[src/rtl/ddr3_multi_ch_wr_arbiter.sv]
`default_nettype none
// ============================================================================
// Module   : ddr3_multi_ch_wr_arbiter
// Brief    : Round-robin drain of N tagged FWFT write FIFOs into the DDR3 app
//            interface, with per-channel address regions and fill tracking.
// Revision : 1.0 - initial release
// ============================================================================
module ddr3_multi_ch_wr_arbiter #(
    parameter int NUM_CH   = 4,
    parameter int DATA_W   = 128,
    parameter int REGION_W = 21,
    parameter int ADDR_W   = 23,
    parameter int MAX_RUN  = 16,
    localparam int GRANT_W = (NUM_CH > 1) ? $clog2(NUM_CH) : 1,
    localparam int TAG_W   = DATA_W + 4
) (
    input  logic                     ddr3_domain_clk,
    input  logic                     reset_n,
    input  logic                     acq_enabled,
    input  logic                     en_fixed_ddr3_start_addr,
    input  logic [REGION_W-1:0]      fixed_ddr3_start_offset,
    input  logic                     clear_status,
    input  logic [NUM_CH-1:0]        ch_fifo_empty,
    input  logic [NUM_CH*TAG_W-1:0]  ch_fifo_dat,
    output logic [NUM_CH-1:0]        ch_fifo_rd_en,
    output logic                     app_en,
    output logic [2:0]               app_cmd,
    output logic [ADDR_W+2:0]        app_addr,
    output logic [DATA_W-1:0]        app_wdf_data,
    output logic                     app_wdf_wren,
    output logic                     app_wdf_end,
    input  logic                     app_rdy,
    input  logic                     app_wdf_rdy,
    output logic [NUM_CH-1:0]        ddr3_wr_done,
    output logic [NUM_CH-1:0]        ddr3_wr_sync_err,
    output logic [GRANT_W-1:0]       grant_ch
);

    localparam int RUN_W = $clog2(MAX_RUN + 1);

    typedef enum logic [1:0] {
        ST_IDLE = 2'd0,
        ST_ARB  = 2'd1,
        ST_XFER = 2'd2
    } state_t;

    state_t                r_state;
    logic [GRANT_W-1:0]    r_grant;
    logic [RUN_W-1:0]      r_run_cnt;
    logic                  r_last_loaded;
    logic [REGION_W-1:0]   r_ptr [NUM_CH];
    logic [NUM_CH-1:0]     r_in_fill;
    logic [NUM_CH-1:0]     r_done;
    logic [NUM_CH-1:0]     r_err;
    logic                  r_app_en;
    logic [ADDR_W-1:0]     r_burst;
    logic [DATA_W-1:0]     r_data;
    logic                  r_buf_last;

    logic [TAG_W-1:0]      w_words [NUM_CH];
    logic [TAG_W-1:0]      w_head;
    logic                  w_tag_last;
    logic                  w_tag_hdr;
    logic                  w_grant_empty;
    logic                  w_accept;
    logic                  w_stop;
    logic                  w_pop;
    logic [REGION_W-1:0]   w_word_off;
    logic [REGION_W-1:0]   w_ptr_next;
    logic [ADDR_W-1:0]     w_burst;
    logic                  w_arb_found;
    logic [GRANT_W-1:0]    w_arb_ch;
    logic [GRANT_W-1:0]    w_idx;
    logic                  w_unused_tag;

    generate
        for (genvar g = 0; g < NUM_CH; g++) begin : g_unpack
            assign w_words[g] = ch_fifo_dat[g*TAG_W +: TAG_W];
        end
    endgenerate

    assign w_head        = w_words[r_grant];
    assign w_tag_last    = w_head[DATA_W+3];
    assign w_tag_hdr     = w_head[DATA_W+2];
    assign w_unused_tag  = ^w_head[DATA_W+1:DATA_W];
    assign w_grant_empty = ch_fifo_empty[r_grant];
    assign w_accept      = r_app_en & app_rdy & app_wdf_rdy;
    assign w_stop        = (r_run_cnt == RUN_W'(MAX_RUN)) | r_last_loaded;
    assign w_pop         = (r_state == ST_XFER) & ~w_grant_empty & (~r_app_en | w_accept) & ~w_stop;

    // A header with fixed-start enabled restarts the region at the programmed offset.
    assign w_word_off = (w_tag_hdr & en_fixed_ddr3_start_addr) ? fixed_ddr3_start_offset : r_ptr[r_grant];
    assign w_ptr_next = w_word_off + REGION_W'(1);
    assign w_burst    = (ADDR_W'(r_grant) << REGION_W) | ADDR_W'(w_word_off);

    // Round-robin search beginning one past the last granted channel.
    always_comb begin
        w_arb_found = 1'b0;
        w_arb_ch    = r_grant;
        w_idx       = r_grant;
        for (int i = 0; i < NUM_CH; i++) begin
            w_idx = (w_idx == GRANT_W'(NUM_CH - 1)) ? '0 : w_idx + GRANT_W'(1);
            if (!w_arb_found && !ch_fifo_empty[w_idx]) begin
                w_arb_found = 1'b1;
                w_arb_ch    = w_idx;
            end
        end
    end

    always_ff @(posedge ddr3_domain_clk or negedge reset_n) begin
        if (!reset_n) begin
            r_state       <= ST_IDLE;
            r_grant       <= GRANT_W'(NUM_CH - 1);
            r_run_cnt     <= '0;
            r_last_loaded <= 1'b0;
            r_in_fill     <= '0;
            r_done        <= '0;
            r_err         <= '0;
            r_app_en      <= 1'b0;
            r_burst       <= '0;
            r_data        <= '0;
            r_buf_last    <= 1'b0;
            for (int c = 0; c < NUM_CH; c++) begin
                r_ptr[c] <= '0;
            end
        end else begin
            case (r_state)
                ST_IDLE: begin
                    if (acq_enabled && !(&ch_fifo_empty)) begin
                        r_state <= ST_ARB;
                    end
                end
                ST_ARB: begin
                    if (w_arb_found) begin
                        r_grant       <= w_arb_ch;
                        r_run_cnt     <= '0;
                        r_last_loaded <= 1'b0;
                        r_state       <= ST_XFER;
                    end else begin
                        r_state <= ST_IDLE;
                    end
                end
                ST_XFER: begin
                    if (!r_app_en && (w_stop || w_grant_empty)) begin
                        r_state <= ST_IDLE;
                    end
                end
                default: r_state <= ST_IDLE;
            endcase

            if (w_pop) begin
                r_app_en      <= 1'b1;
                r_burst       <= w_burst;
                r_data        <= w_head[DATA_W-1:0];
                r_buf_last    <= w_tag_last;
                r_last_loaded <= w_tag_last;
                r_run_cnt     <= r_run_cnt + RUN_W'(1);
            end else if (w_accept) begin
                r_app_en <= 1'b0;
            end

            // Clear first so that any set event later in this block takes priority.
            if (clear_status) begin
                r_in_fill <= '0;
                r_done    <= '0;
                r_err     <= '0;
                for (int c = 0; c < NUM_CH; c++) begin
                    r_ptr[c] <= '0;
                end
            end

            if (w_accept && r_buf_last) begin
                r_done[r_grant] <= 1'b1;
            end

            if (w_pop) begin
                r_ptr[r_grant] <= w_ptr_next;
                if (w_tag_hdr) begin
                    if (r_in_fill[r_grant]) begin
                        r_err[r_grant] <= 1'b1;
                    end
                    r_in_fill[r_grant] <= ~w_tag_last;
                end else begin
                    if (!r_in_fill[r_grant]) begin
                        r_err[r_grant] <= 1'b1;
                    end
                    if (w_tag_last) begin
                        r_in_fill[r_grant] <= 1'b0;
                    end
                end
            end
        end
    end

    always_comb begin
        ch_fifo_rd_en = '0;
        if (w_pop) begin
            ch_fifo_rd_en[r_grant] = 1'b1;
        end
    end

    assign app_en           = r_app_en;
    assign app_cmd          = 3'b000;
    assign app_addr         = {r_burst, 3'b000};
    assign app_wdf_data     = r_data;
    assign app_wdf_wren     = r_app_en;
    assign app_wdf_end      = r_app_en;
    assign ddr3_wr_done     = r_done;
    assign ddr3_wr_sync_err = r_err;
    assign grant_ch         = r_grant;

endmodule
`default_nettype wire

[config.mk]
export PLATFORM = asap7
export DESIGN_NAME = ddr3_multi_ch_wr_arbiter
export DESIGN_NICKNAME = d
export VERILOG_FILES = /design/src/rtl/ddr3_multi_ch_wr_arbiter.sv
export SDC_FILE = /design/constraint.sdc
export NUM_CORES = 1
export LEC_CHECK = 0
export BUFFER_PORTS_ARGS = -buffer_cell BUFx2_ASAP7_75t_R
export CAP_MARGIN = 30
export CORE_UTILIZATION = 35
export CORNER = BC
export CTS_CLUSTER_DIAMETER = 20
export DETAILED_ROUTE_END_ITERATION = 8
export HOLD_SLACK_MARGIN = 3.0
export PLACE_DENSITY_LB_ADDON = 0.15
export REMOVE_ABC_BUFFERS = 1
export SLEW_MARGIN = 20
export SYNTH_ARGS = -nofsm -noshare
export SYNTH_HDL_FRONTEND = slang
export SYNTH_SLANG_ARGS = --single-unit
[constraint.sdc]
# times in ps, capacitances in fF
create_clock -name ddr3_domain_clk -period 270 [get_ports ddr3_domain_clk]
set_input_delay 27 -clock ddr3_domain_clk [delete_from_list [all_inputs] [get_ports ddr3_domain_clk]]
set_output_delay 27 -clock ddr3_domain_clk [all_outputs]
set_load 1 [all_outputs]
# --- Word-level counts from Yosys, hierarchy flattened ---
# Cells that the tools add are included.
totals:
  in_bits: 560
  out_inout_bits: 174
  ram_bits: 0
  romBits: 0
  register_bits: 259
  word_cells: 144
  n_memories: 0
  latch_bits: 0
op_classes:
  bitwise_logic: 18
  n_addsub: 6
  multipliers: 0
  reduce_logical: 24
  shifts: 0
  eq_ne: 10
  n_mux: 63
  magnitude_cmp: 8
  div: 0
op_table:
  columns: ["operator", "n"]
  rows:
  - ["binary-select mux 132 bit (select 2 bit)", 1]
  - ["two-way mux 132 bit", 2]
  - ["two-way mux 84 bit", 2]
  - ["bitwise mux 84 bit", 1]
  - ["two-way mux 21 bit", 4]
  - ["two-way mux 4 bit", 12]
  - ["binary-select mux 21 bit (select 2 bit)", 1]
  - ["demux 21 bit (select 2 bit)", 1]
  - ["bitwise OR 23 x 21 -> 23 bit", 1]
  - ["two-way mux 2 bit", 11]
  - ["adder 21 x 1 -> 21 bit, second input constant", 1]
  - ["two-way mux 1 bit", 16]
  - ["< comparator 2 x 3 -> 1 bit, second input constant", 5]
  - ["two-way mux 5 bit", 3]
  - ["binary-select mux 1 bit (select 2 bit)", 6]
  - ["== test 2 bit, second input constant", 5]
  - ["adder 2 x 1 -> 2 bit, second input constant", 4]
  - ["logical AND 1 bit", 8]
  - ["bitwise OR 4 bit", 2]
  - ["logical NOT 1 bit", 7]
  - ["AND 1 bit", 6]
  - ["case mux 2 bit (3 select lines)", 1]
  - ["nonzero test 2 bit", 3]
  - ["adder 5 x 1 -> 5 bit, second input constant", 1]
  - ["other kinds (20)", 25]

# --- Longest topological paths before layout ---
# Gate-level depths: netlist of run 1.
logic_depth:
  ltp_word: 18
  mapped_depth: 12
  depth_no_buf: 9

# --- Worst setup path before layout of run 1 ---
# No wires, ideal clock.
synth_path:
  path_type: "register -> register"
  start: "reg r_grant[1] (netlist: grant_ch[1])"
  end: "reg r_ptr[40] in the netlist's numbering"
  t_required_ps: 255.3
  setup_time_ps: 14.7
  path_stages_with_launch: 11
  setup_slack_ps: -13.5
  n_path_buf: 2
  t_arrival_ps: 268.8
  synth_period_minus_slack_ps: 283.5
  path_cell_list: "DFFASRHQNx1 > INVx1 > BUFx3 > OA211x2 > OA22x2 > OA211x2 > OA211x2 > NAND2x2 > BUFx6f > OA21x2 > OA31x2"
synth_between:
  elab_chain_cells: 9
  word_cells_on_any_way: 23
  cone_classes: "add/sub (1); order compare (2); mux (13); bitwise (6); reduce/logical (1)"
synth_rtl:
  columns: ["element", "line_no", "source"]
  rows:
  - ["from (decl)", "48", "logic [GRANT_W-1:0] r_grant;"]
  - ["from (signal assigned)", "113", "r_grant <= GRANT_W'(NUM_CH - 1);"]
  - ["from (signal assigned)", "135", "r_grant <= w_arb_ch;"]
  - ["NOT 2 -> 3 bit (implied by the code)", "82, 92, 177", null]
  - ["binary-select mux 132 bit (select 2 bit)", "82", "assign w_head = w_words[r_grant];"]
  - ["two-way mux 132 bit (implied by the code) (2 in a row)", "82", null]
  - ["AND 1 bit", "92", "assign w_word_off = (w_tag_hdr & en_fixed_ddr3_start_addr) ? fixed_ddr3_start_offset : r_ptr[r_grant];"]
  - ["two-way mux 21 bit", "92", null]
  - ["adder 21 x 1 -> 21 bit", "93", "assign w_ptr_next = w_word_off + REGION_W'(1);"]
  - ["bitwise mux 84 bit", "177", "r_ptr[r_grant] <= w_ptr_next;"]
  - ["two-way mux 84 bit (*)", "176", "if (w_pop) begin"]
  - ["to (signal, indexed assignment)", "177", null]
  - ["to (decl)", "51", "logic [REGION_W-1:0] r_ptr [NUM_CH];"]
# Every way passes the cells marked *; elsewhere a longest branch is shown, timed or not. The select of a mux whose other input is x is not followed.
# A chain may end at the register's enable or synchronous reset.

# --- Worst setup path after layout of run 1 ---
layout_path:
  start: "reg r_grant[0] (netlist: grant_ch[0])"
  end: "reg r_ptr[20] in the netlist's numbering"
# Same word-level chain as after synthesis.

==> results of run 1 <==
## what timing repair did
action,4_1_cts,5_1_grt
hold endpoints to repair,177,4
gates cloned,4,20
pin swaps,54,34
gates resized for setup,65,71
setup endpoints to repair,208,245
setup buffers,33,7
hold buffers,144,4
## cell families after synthesis
group                  count (synthesis)  synth area share
AO/OA/AOI/OAI                        826             0.321
AND/OR/NAND/NOR                      576             0.198
buffers and inverters                415            0.0947
flip-flops                           259             0.376
XOR/XNOR                              16            0.0100
other                                  2          0.000335
## registers in the layout (all words and copies together), names as in the netlist, 2 cells and up
register and count:
r_burst 23, app_wdf_data 128, r_run_cnt 5, ddr3_wr_done 4
grant_ch 2, r_ptr 84, r_in_fill 4, r_state 2
ddr3_wr_sync_err 4
## worst max-delay path, stage by stage (launching register included)
cell and delay, ps:
DFFASRHQNx1 46, BUFx6f 19, BUFx12f 15, BUFx12f 17, NAND2x2 15, OA211x2 21
OA222x2 25, AO21x1 14, AND4x2 32, NAND2x2 14, BUFx6f 17, OR5x1 35
NAND3x1 11
## power by group through the flow
stage	Sequential [mW]	Clock [mW]	Combinational, mW
floorplan	2.22	0	3.16
global placement	2.18	0	6.51
detailed placement	2.18	0	6.57
CTS	2.16	1.25	6.91
global route	2.18	1.29	7.46
finish	2.16	1.24	7.17
## final cells by class
| type | instances | area [sq um] | area share |
|---|---|---|---|
| clock buffers | 23 | 6.20 | 0.0171 |
| flip-flops and latches | 259 | 98.2 | 0.270 |
| clock inverters | 7 | 0.904 | 0.00249 |
| inverters | 229 | 10.2 | 0.0281 |
| tie cells | 265 | 11.6 | 0.0319 |
| multi-input cells | 1418 | 139 | 0.382 |
| well taps | 251 | 7.32 | 0.0202 |
| repair buffers | 1066 | 89.9 | 0.248 |
## metal layers
layer | vias to the layer above | GRT usage
M1 | 9117 | -
M2 | 13210 | 0.276
M3 | 1918 | 0.231
M4 | 439 | 0.0620
M5 | 2 | 0.0510
M6 | 0 | 0
M7 | - | 0
## placed cells by master (no fill, tap or decap), types with 5 or more instances in the layout
| cell type | synthesis | layout |
|---|---|---|
| TIELOx1 | 1 | 6 |
| NAND2x2 | 3 | 11 |
| NAND2x1 | 65 | 57 |
| OA21x2 | 75 | 75 |
| OAI21x1 | 49 | 49 |
| INVx3 | 0 | 5 |
| BUFx8 | 0 | 6 |
| AO21x2 | 4 | 6 |
| AND3x1 | 17 | 15 |
| BUFx12f | 1 | 20 |
| BUFx4f | 2 | 8 |
| AOI21x1 | 8 | 8 |
| OA222x2 | 13 | 13 |
| XOR2x2 | 6 | 6 |
| BUFx4 | 0 | 5 |
| BUFx16f | 0 | 17 |
| AO32x1 | 11 | 11 |
| XNOR2x2 | 7 | 7 |
| INVx1 | 225 | 223 |
| TIEHIx1 | 1 | 259 |
| AND2x4 | 2 | 6 |
| BUFx3 | 13 | 93 |
| BUFx6f | 8 | 71 |
| OAI22x1 | 8 | 8 |
| AND2x2 | 294 | 290 |
| NOR2x1 | 10 | 10 |
| OR2x2 | 133 | 133 |
| DFFASRHQNx1 | 259 | 259 |
| AO21x1 | 464 | 462 |
| AND4x1 | 13 | 11 |
| OA211x2 | 176 | 176 |
| OR3x1 | 27 | 27 |
| BUFx2 | 162 | 862 |
| NAND3x1 | 5 | 5 |
## worst paths after layout
check	to	startpoint	slack [ps]
max in group asynchronous	app_wdf_data[123]	reset_n	188
hold / removal	app_wdf_data[127]	ch_fifo_dat[259]	6
min in group asynchronous	app_wdf_data[110]	reset_n	11
hold reg to reg	ddr3_wr_sync_err[1]	ddr3_wr_sync_err[1]	38
setup reg to reg	r_ptr[20]	grant_ch[0]	-44
setup / recovery	r_ptr[20]	grant_ch[0]	-44
==> Implementation_results.wiki, run 1 <==
{| class="wikitable"
! Metric !! Value
|-
| Total non-filler cell area in the finished layout || 363 sq um
|-
| Main area contributors after synthesis || DFFASRHQNx1, AO21x1, AND2x2
|-
| Pin count of the biggest net entering global routing || 100
|-
| Pre-CTS WS || -34.2 ps
|-
| Height of the die || 29.3 um
|-
| Power density normalized to cell area || 29100 nW/um^2
|-
| Number of antenna repair diodes || 0
|-
| Max-cap viol count || 0
|-
| Max Buffers Root-to-Sink || 3
|-
| Source-to-sink clock delay at the later pin of the worst-skew pair || 70 ps
|-
| Result of the run || complete, but fails checks
|-
| Transition time of the tightest slew-check pin || 180 ps
|-
| Flops & latches, synth || 259
|-
| Sum of overflow across all layers after global routing || 0
|-
| Leakage component of the power || 222 nW
|-
| Hold path depth || 4
|-
| Maximum achievable frequency || 3.19 GHz
|-
| Failing checks || negative setup slack
|-
| Synthesized area per cell || 0.125 sq um
|-
| Pint || 6.49 mW
|-
| Category of the worst setup path capture point || flip-flop
|-
| Combinational cell fraction of total power || 0.679
|-
| Global Route Usage Sum || 0.125
|-
| DRT Pass-1 Iters || 4
|-
| DRC violation total after the first TritonRoute iteration || 489
|-
| Most common cell in the synthesized netlist || AO21x1
|-
| Root buffer cell || BUFx8
|-
| Count of cells along the worst register-to-register path || 12
|-
| Syn-to-layout area delta || 39.2%
|-
| Synthesized area || 261 sq um
|-
| Final-layout worst hold slack || 5.66 ps
|-
| Cts bufs inserted || 17
|-
| Die area || 858 sq um
|-
| Switching power total || 4.07 mW
|-
| Setup TNS after final layout || -3023 ps
|-
| H-tree level count || 1
|-
| Fill cells || 3989
|-
| DIE WIDTH || 29.3 um
|-
| Final std cells w/o fill || 3518
|-
| Switch share || 0.385
|-
| Post-route M2 wirelength || 3.41 mm
|-
| Dominant cell type by area after synthesis || DFFASRHQNx1
|-
| Vias in the first global route || 23.1k
|-
| TritonCTS clock tree || done
|-
| Req. time, crit path || 322 ps
|-
| Placed Instance Area || 334 sq um
|-
| Rows || 100
|-
| Post-layout utilization of the core || 0.493
|-
| Worst clock skew || 8.62 ps
|-
| Vias per Instance || 7.02
|-
| Area share of the leading cell type in the synthesized netlist || 0.376
|-
| Number of nets with antenna violations after detailed routing || 0
|-
| Number of different library cells in the post-synthesis netlist || 44
|-
| Final count of hold timing violations || 0
|-
| Clock power frac || 0.117
|-
| Crit start category || flip-flop
|-
| Final wirelength || 9.57 mm
|-
| Placed cell count || 3280
|-
| Top-level port count || 734
|-
| Global-route wire length before repair || 13.5 mm
|-
| Unrepaired setup endpoints after global routing || yes
|-
| Core Footprint || 736 sq um
|-
| Routed M3 length || 4.16 mm
|-
| Max-slew violation total from the final report || 0
|-
| Portion of the post-synthesis area used by sequential elements || 0.376
|-
| Post-layout power || 10.6 mW
|-
| Share of flip-flops with an asynchronous set or reset || 1.00
|-
| Min cycle time layout || 314 ps
|-
| DRC violation count after routing || 0
|-
| Slew headroom || 0.438
|-
| Sequential fraction of design power || 0.204
|-
| Count of buffers inserted at the top-level ports || 719
|-
| Fin worst setup slack || -43.6 ps
|-
| Count of yosys warnings during synthesis || 1
|-
| Hpwl dp || 7.23 mm
|-
| Cell types with the highest counts after synthesis || AO21x1, AND2x2, DFFASRHQNx1
|-
| Worst Path Class, Setup || flip-flop to flip-flop
|-
| Final period utilization || 1.16
|-
| Number of nets at the end of the flow || 3816
|-
| Clock-pin slew of the registers on the worst-case setup and hold paths || 18 ps
|-
| Worst-case vdd ir drop || 12.7 mV
|-
| Prevailing post-synth register cell || DFFASRHQNx1
|-
| Routability Congestion || 0.623
|-
| Arrival time at the worst endpoint || 366 ps
|-
| Biggest fanout along the worst timing path || 31
|-
| Vias after detailed routing || 24.7k
|-
| Number of standard cells after synthesis || 2094
|-
| Setup violations, final || 173
|-
| Worst hold-check path type || input port to flip-flop
|-
| Final routed wire length divided by cell count || 2.72 um
|-
| Share of post-route cells with drive strength above 1 || 0.563
|-
| Effective utilization at floorplan || 0.354
|-
| DR WL M4 || 1.36 mm
|-
| Count of clock tree sinks || 259
|}
Note: power is estimated with default switching activity, not from simulation.
==> inputs of run 2 (changes only) <==
ABC_AREA = 1   (was default)
PLACE_DENSITY = 0.69   (was default)
PLACE_DENSITY_LB_ADDON = default   (was 0.15)
==> run 2 against run 1 <==
- register-to-register slack improved by 2 ps
- the run still ends with negative setup slack unresolved
- global-route usage grew 2.3 points
- setup slack improved by 1.6 ps
- final area is 8.9% higher
- critical path depth is 4 lower
- synthesized cell count is 16% lower
- sequential power shrank 13%
- first-iteration DRC count grew 60%
- non-clock buffer count grew 641
==> Implementation_results.wiki, run 2 <==
{| class="wikitable"
! Metric !! Value
|-
| Req. time, crit path || 320 ps (-3 ps)
|-
| Placed Instance Area || 318 sq um (-4.5%)
|-
| Final count of hold timing violations || 0 (unchanged)
|-
| Final wirelength || 11.2 mm (+17%)
|-
| Arrival time at the worst endpoint || 362 ps (-4 ps)
|-
| Count of clock tree sinks || 259 (unchanged)
|-
| Final period utilization || 1.16 (-0.00594)
|-
| Transition time of the tightest slew-check pin || 232 ps (+52.5 ps)
|-
| DR WL M4 || 2.14 mm (+57%)
|-
| Worst Path Class, Setup || flip-flop to flip-flop
|-
| Worst reg2reg path startpoint || grant_ch[0]
|-
| M3 Use GR || 0.286 (+0.0548)
|-
| Fin worst setup slack || -42.0 ps (+1.60 ps)
|-
| Final-layout worst hold slack || 5.65 ps (-0.0128 ps)
|-
| Hold Startpoint || ch_fifo_dat[340]
|-
| Vias after detailed routing || 28.1k (+14%)
|-
| Result of the run || complete, but fails checks
|-
| Setup violations, final || 243 (+40%)
|-
| Pin count of the biggest net entering global routing || 86 (-14%)
|-
| Hold path depth || 4 (unchanged)
|-
| Share of flip-flops with an asynchronous set or reset || 1.00 (unchanged)
|-
| Synthesized area per cell || 0.136 sq um (+9.5%)
|-
| Routability Congestion || 0.632 (+1.5%)
|-
| DRT Pass-1 Iters || 5 (+1)
|-
| Fraction of M2 tracks used by global routing || 0.306 (+0.0306)
|-
| Vias in the first global route || 24.1k (+4.2%)
|-
| Flops & latches, synth || 259 (unchanged)
|-
| Final routed wire length divided by cell count || 2.90 um (+6.5%)
|-
| Cts bufs inserted || 16 (-1)
|-
| Hpwl dp || 7.36 mm (+1.8%)
|-
| Crit start category || flip-flop
|-
| R2r endpoint || app_wdf_data[104]
|-
| Count of buffers inserted at the top-level ports || 719 (unchanged)
|-
| DIE WIDTH || 28.2 um (-3.6%)
|-
| Effective utilization at floorplan || 0.355 (+0.000665)
|-
| Portion of the post-synthesis area used by sequential elements || 0.407 (+0.0311)
|-
| Worst clock skew || 8.24 ps (-0.380 ps)
|-
| Leakage component of the power || 221 nW (-0.55%)
|-
| Final std cells w/o fill || 3869 (+10%)
|-
| Number of standard cells after synthesis || 1767 (-16%)
|-
| Area share of the leading cell type in the synthesized netlist || 0.407 (+0.0311)
|-
| Total non-filler cell area in the finished layout || 395 sq um (+8.9%)
|-
| Top-level port count || 734 (unchanged)
|-
| Share of post-route cells with drive strength above 1 || 0.540 (-0.0232)
|-
| Post-route M2 wirelength || 3.08 mm (-9.7%)
|-
| Min cycle time layout || 312 ps (-1.60 ps)
|-
| Most common cell after layout, fill and taps aside || BUFx2
|-
| Sum of overflow across all layers after global routing || 0 (unchanged)
|-
| Synthesized area || 241 sq um (-7.6%)
|-
| Global Route Usage Sum || 0.148 (+0.0227)
|-
| Number of different library cells in the post-synthesis netlist || 35 (-20%)
|-
| Height of the die || 28.2 um (-3.6%)
|-
| Count of yosys warnings during synthesis || 1 (unchanged)
|-
| Core Footprint || 679 sq um (-7.8%)
|-
| GRT Max-Usage Layer || M2
|-
| TritonCTS clock tree || done
|-
| M4 Usage GRT || 0.0729 (+0.0109)
|-
| DRC violation total after the first TritonRoute iteration || 782 (+60%)
|-
| Failing checks || negative setup slack
|-
| Most common cell in the synthesized netlist || INVx1
|-
| Minimum setup slack among reg-to-reg paths || -42 ps (+2 ps)
|-
| Slew headroom || 0.274 (-0.164)
|-
| Unrepaired setup endpoints after global routing || yes
|-
| Most frequent cells in the layout || BUFx2, INVx1, DFFASRHQNx1, TIEHIx1, AO21x1
|-
| Rows || 96 (-4.0%)
|-
| Count of cells along the worst register-to-register path || 8 (-4)
|-
| Number of antenna repair diodes || 0 (unchanged)
|-
| Global-route wire length before repair || 14.5 mm (+7.3%)
|-
| Placed cell count || 3029 (-7.7%)
|-
| Number of nets at the end of the flow || 4179 (+9.5%)
|-
| Number of nets with antenna violations after detailed routing || 0 (unchanged)
|-
| Pre-CTS WS || -27.5 ps (+6.70 ps)
|-
| Max Buffers Root-to-Sink || 3 (unchanged)
|-
| Root buffer cell || BUFx8
|-
| Number of flip-flops in the largest register || 128 (unchanged)
|-
| Worst hold-check path type || input port to flip-flop
|-
| Clock-pin slew of the registers on the worst-case setup and hold paths || 14 ps (-4 ps)
|-
| Biggest fanout along the worst timing path || 85 (+170%)
|-
| Maximum achievable frequency || 3.20 GHz (+0.51%)
|-
| Syn-to-layout area delta || 64.1%
|-
| Source-to-sink clock delay at the later pin of the worst-skew pair || 69 ps (about the same)
|-
| DRC violation count after routing || 0 (unchanged)
|-
| Power density normalized to cell area || 23700 nW/um^2 (-19%)
|-
| Cell types with the highest counts after synthesis || INVx1, DFFASRHQNx1, AO21x1
|-
| Main area contributors after synthesis || DFFASRHQNx1, AO221x1, AO22x1
|-
| Destination of the worst hold path || app_wdf_data[76]
|-
| Max-cap viol count || 0 (unchanged)
|-
| Vias per Instance || 7.26 (+3.4%)
|-
| Prevailing post-synth register cell || DFFASRHQNx1
|-
| Dominant cell type by area after synthesis || DFFASRHQNx1
|-
| H-tree level count || 1 (unchanged)
|-
| Die area || 797 sq um (-7.1%)
|-
| Routed M3 length || 5.07 mm (+22%)
|-
| Max-slew violation total from the final report || 0 (unchanged)
|-
| Setup TNS after final layout || -6059 ps (-3036 ps)
|-
| Post-layout power || 9.37 mW (-11%)
|-
| Category of the worst setup path capture point || flip-flop
|-
| Worst-case vdd ir drop || 10.5 mV (-17%)
|-
| Post-layout utilization of the core || 0.582 (+0.0895)
|}
==> run 2: final cells by class <==
type,instances,area [sq um]
fill,2908,283
timing repair buffer,1707,138
multi-input combinational,1092,122
sequential,259,98.2
inverter,275,12.4
tie,265,11.6
tap,241,7.03
clock buffer,24,6.15
clock inverter,3,0.510
timing repair inverter,3,0.408
==> run 2: timing repair <==
item / in CTS / in global routing
setup buffers: 22 / 24
cloned: 7 / 20
pin swaps: 33 / 39
resized for setup: 95 / 111
setup endpoints to repair: 230 / 244
hold buffers: 619 / 121
endpoints found under the hold margin: 203 / 68
==> run 2: cell families (layout without fill, tap and decap cells) <==
| logic type | after synthesis | in the layout | synth area share |
|---|---|---|---|
| XOR/XNOR | 15 | 15 | 0.0100 |
| AND/OR/NAND/NOR | 472 | 472 | 0.180 |
| AO/OA/AOI/OAI | 605 | 605 | 0.303 |
| buffers and inverters | 414 | 2012 | 0.0984 |
| flip-flops | 259 | 259 | 0.407 |
| other | 2 | 265 | 0.000363 |
==> run 2: how the worst max path moves through the flow <==
stage	slack, ps	startpoint	depth (start not counted)	to
3_5_place_dp	-27	grant_ch[0]	14	r_ptr[33]
4_1_cts	-39	grant_ch[0]	11	ch_fifo_rd_en[3]
3_3_place_gp	-23	grant_ch[0]	14	r_ptr[33]
6_report	-42	grant_ch[0]	8	app_wdf_data[104]
5_1_grt	-45	grant_ch[0]	11	ch_fifo_rd_en[3]
2_1_floorplan	-993	grant_ch[0]	10	r_run_cnt[3]
==> run 2: power by group <==
group | internal, mW | switching (mW) | total (mW)
Clock | 0.640 | 0.543 | 1.18
Sequential | 1.73 | 0.156 | 1.89
Combinational | 3.20 | 3.10 | 6.30
Total | 5.58 | 3.79 | 9.37
==> run 2: layer usage <==
metal | vias up | part of all wire
M7 | - | 0
M6 | 0 | 0
M5 | 2 | 0.081
M4 | 658 | 0.19
M3 | 3597 | 0.45
M2 | 14383 | 0.27
M1 | 9445 | -
==> run 2: worst max-delay path: stages (launching register included) <==
cell	delay [ps]
DFFASRHQNx1	42
BUFx6f	19
BUFx4f	20
BUFx12f	20
NOR2x2	13
BUFx3	17
BUFx6f	18
AO221x1	54
AO21x1	16
==> inputs of run 3 (changes only) <==
PLACE_DENSITY = 0.67   (was 0.69)
clock period = 390 ps   (was 270 ps; I/O delays follow)
==> run 3 against run 2 <==
- the flow now finishes without violations
- final area shrank 16%
- first-iteration DRC count decreased by 4.9%
- non-clock buffer count shrank 678
- sequential share of layout area grew 4.7 points
- wire length decreased by 19%
- count of clock-buffer cells in the layout increased by 2
- combinational power is 42% lower
- largest cell class is now multi-input combinational cells
==> Implementation_results.wiki, run 3 (synthesis results as in run 2) <==
{| class="wikitable"
! Metric !! Value
|-
| Result of the run || completed
|-
| Max incr delay on CP || 43 ps (-11 ps)
|-
| Final count of hold timing violations || 0 (unchanged)
|-
| Launching instance or port of the critical path || grant_ch[0]
|-
| Syn-to-layout area delta || 37.8%
|-
| Final routed wire length divided by cell count || 2.86 um (-1.2%)
|-
| Count of buffers inserted at the top-level ports || 719 (unchanged)
|-
| Slew headroom || 0.377 (+0.103)
|-
| TritonCTS clock tree || done
|-
| Biggest fanout along the worst timing path || 19 (-78%)
|-
| Destination of the critical timing path || r_ptr[55]
|-
| Maximum achievable frequency || 2.71 GHz (-15%)
|-
| Buffers & Inverters on Critical Path || 4 (-1)
|-
| Power density normalized to cell area || 17500 nW/um^2 (-26%)
|-
| Share of post-route cells with drive strength above 1 || 0.427 (-0.112)
|-
| Fraction of M2 tracks used by global routing || 0.287 (-0.0193)
|-
| DIE WIDTH || 28.2 um (unchanged)
|-
| Library cell appearing most often on the critical path || NAND2x1
|-
| Rows || 96 (unchanged)
|-
| Number of stages on the worst setup path || 15 (+7)
|-
| Core Footprint || 679 sq um (unchanged)
|-
| Pin count of the biggest net entering global routing || 110 (+28%)
|-
| Height of the die || 28.2 um (unchanged)
|-
| Source-to-sink clock delay at the later pin of the worst-skew pair || 68 ps (about the same)
|-
| Req. time, crit path || 440 ps (+120 ps)
|-
| Total non-filler cell area in the finished layout || 332 sq um (-16%)
|-
| Number of flip-flops in the largest register || 128 (unchanged)
|-
| Worst hold-check path type || input port to flip-flop
|-
| DRC violation total after the first TritonRoute iteration || 744 (-4.9%)
|-
| GRT Max-Usage Layer || M2
|-
| Top-level port count || 734 (unchanged)
|-
| M4 Usage GRT || 0.0681 (-0.00478)
|-
| Root buffer cell || BUFx8
|-
| DRT Pass-1 Iters || 5 (unchanged)
|-
| Number of nets at the end of the flow || 3498 (-16%)
|-
| Category of the worst setup path capture point || flip-flop
|-
| Cell with the largest stage delay on the worst path || DFFASRHQNx1
|-
| Max-slew violation total from the final report || 0 (unchanged)
|-
| Worst Path Class, Setup || flip-flop to flip-flop
|-
| M3 Use GR || 0.236 (-0.0501)
|-
| Setup TNS after final layout || 0 ps (+6059 ps)
|-
| Critical path, cell by cell || BUFx3 -> BUFx3 -> BUFx6f -> NOR2x2 -> INVx1 -> OAI22x1 -> NOR2x1 -> NAND2x1 -> NAND2x1 -> NOR2x1 -> NAND2x2 -> NOR2x2 -> NAND2x2 -> NAND2x1 -> OAI21x1
|-
| Count of clock tree sinks || 259 (unchanged)
|-
| Placed cell count || 2895 (-4.4%)
|-
| Max-cap viol count || 0 (unchanged)
|-
| Final period utilization || 0.946 (-0.209)
|-
| Min cycle time layout || 369 ps (+57.0 ps)
|-
| Transition time of the tightest slew-check pin || 199 ps (-33.0 ps)
|-
| Hpwl dp || 6.99 mm (-5.0%)
|-
| Global Route Usage Sum || 0.131 (-0.0172)
|-
| Final wirelength || 9.13 mm (-19%)
|-
| Worst clock skew || 7.89 ps (-0.346 ps)
|-
| Global-route wire length before repair || 12.9 mm (-11%)
|-
| Vias in the first global route || 20.9k (-13%)
|-
| Cts bufs inserted || 16 (unchanged)
|-
| Vias after detailed routing || 22.9k (-18%)
|-
| Most common cell after layout, fill and taps aside || BUFx2
|-
| Die area || 797 sq um (unchanged)
|-
| Vias per Instance || 7.18 (-1.0%)
|-
| Unrepaired setup endpoints after global routing || no
|-
| Arrival time at the worst endpoint || 419 ps (+57 ps)
|-
| Sum of overflow across all layers after global routing || 0 (unchanged)
|-
| Setup violations, final || 0 (-100%)
|-
| Number of nets with antenna violations after detailed routing || 0 (unchanged)
|-
| Most frequent cells in the layout || BUFx2, INVx1, DFFASRHQNx1, TIEHIx1, AO21x1
|-
| Clock-pin slew of the registers on the worst-case setup and hold paths || 14 ps (about the same)
|-
| Minimum setup slack among reg-to-reg paths || 21 ps (+63 ps)
|-
| Worst reg2reg path startpoint || grant_ch[0]
|-
| Routability Congestion || 0.624 (-1.3%)
|-
| Leakage component of the power || 160 nW (-27%)
|-
| DRC violation count after routing || 0 (unchanged)
|-
| Max Buffers Root-to-Sink || 3 (unchanged)
|-
| Count of cells along the worst register-to-register path || 15 (+7)
|-
| Effective utilization at floorplan || 0.355 (unchanged)
|-
| Worst-case vdd ir drop || 6.29 mV (-40%)
|-
| Delay-heaviest family, CP || simple AND/OR/NAND/NOR gates
|-
| Post-layout power || 5.82 mW (-38%)
|-
| H-tree level count || 1 (unchanged)
|-
| Final std cells w/o fill || 3189 (-18%)
|-
| R2r endpoint || r_ptr[55]
|-
| Placed Instance Area || 305 sq um (-4.2%)
|-
| Crit start category || flip-flop
|-
| Number of antenna repair diodes || 0 (unchanged)
|}
## run 3: report_power, final
part | leakage [nW] | internal [mW] | total (mW) | switching, mW
Sequential | 27.5 | 1.20 | 1.30 | 0.102
Combinational | 126 | 1.77 | 3.66 | 1.89
Clock | 6.68 | 0.478 | 0.849 | 0.371
Total | 160 | 3.45 | 5.82 | 2.36
## run 3: what timing repair did
item                                    4_1_cts  5_1_grt
hold endpoints to repair                    167        0
hold buffers                                259        0
gates resized for setup                       0        0
endpoints found under the setup margin        1        1
gates cloned                                  0        0
setup buffers                                 2        3
pin swaps                                     0        1
## run 3: metrics by stage
stage	hold WS, ps	setup WS [ps]	util
2_1_floorplan	13.2	-873	-
3_3_place_gp	37.5	40.2	0.449
3_5_place_dp	38.0	37.8	0.450
4_1_cts	3.00	11.1	0.488
5_1_grt	4.04	6.52	0.489
6_report	4.85	21.0	0.489
## run 3: worst min-delay path by stage
stage / from / endpoint / slack, ps / cells past startpoint
final: ch_fifo_dat[66] / app_wdf_data[66] / 5 / 3
after global routing: ch_fifo_dat[66] / app_wdf_data[66] / 4 / 3
after CTS: ch_fifo_dat[76] / app_wdf_data[76] / 3 / 3
after detailed placement: r_ptr[4] / r_ptr[4] / 38 / 1
after global placement: r_ptr[4] / r_ptr[4] / 38 / 1
after floorplan: reset_n / grant_ch[0] / 13 / 0
## run 3: area by class of cell
class | count | area [sq um]
Fill cell | 3428 | 347
Multi-Input combinational cell | 1092 | 119
Sequential cell | 259 | 98.2
Timing Repair Buffer | 1029 | 77.0
Inverter | 275 | 12.2
Tie cell | 265 | 11.6
Tap cell | 241 | 7.03
Clock buffer | 26 | 6.66
Clock inverter | 2 | 0.204
## run 3: per-layer routing
metal	routed length [um]	vias to the layer above
M7	0	-
M6	0	0
M5	748	2
M4	1640	461
M3	3850	2359
M2	2880	11998
M1	-	8086
## run 3: worst register-to-register path: cells and delay by family (launching register included)
family	cells	stage delay, ps
flops	1	43
compound gates	2	30
simple gates	9	183
buf+inv	4	95
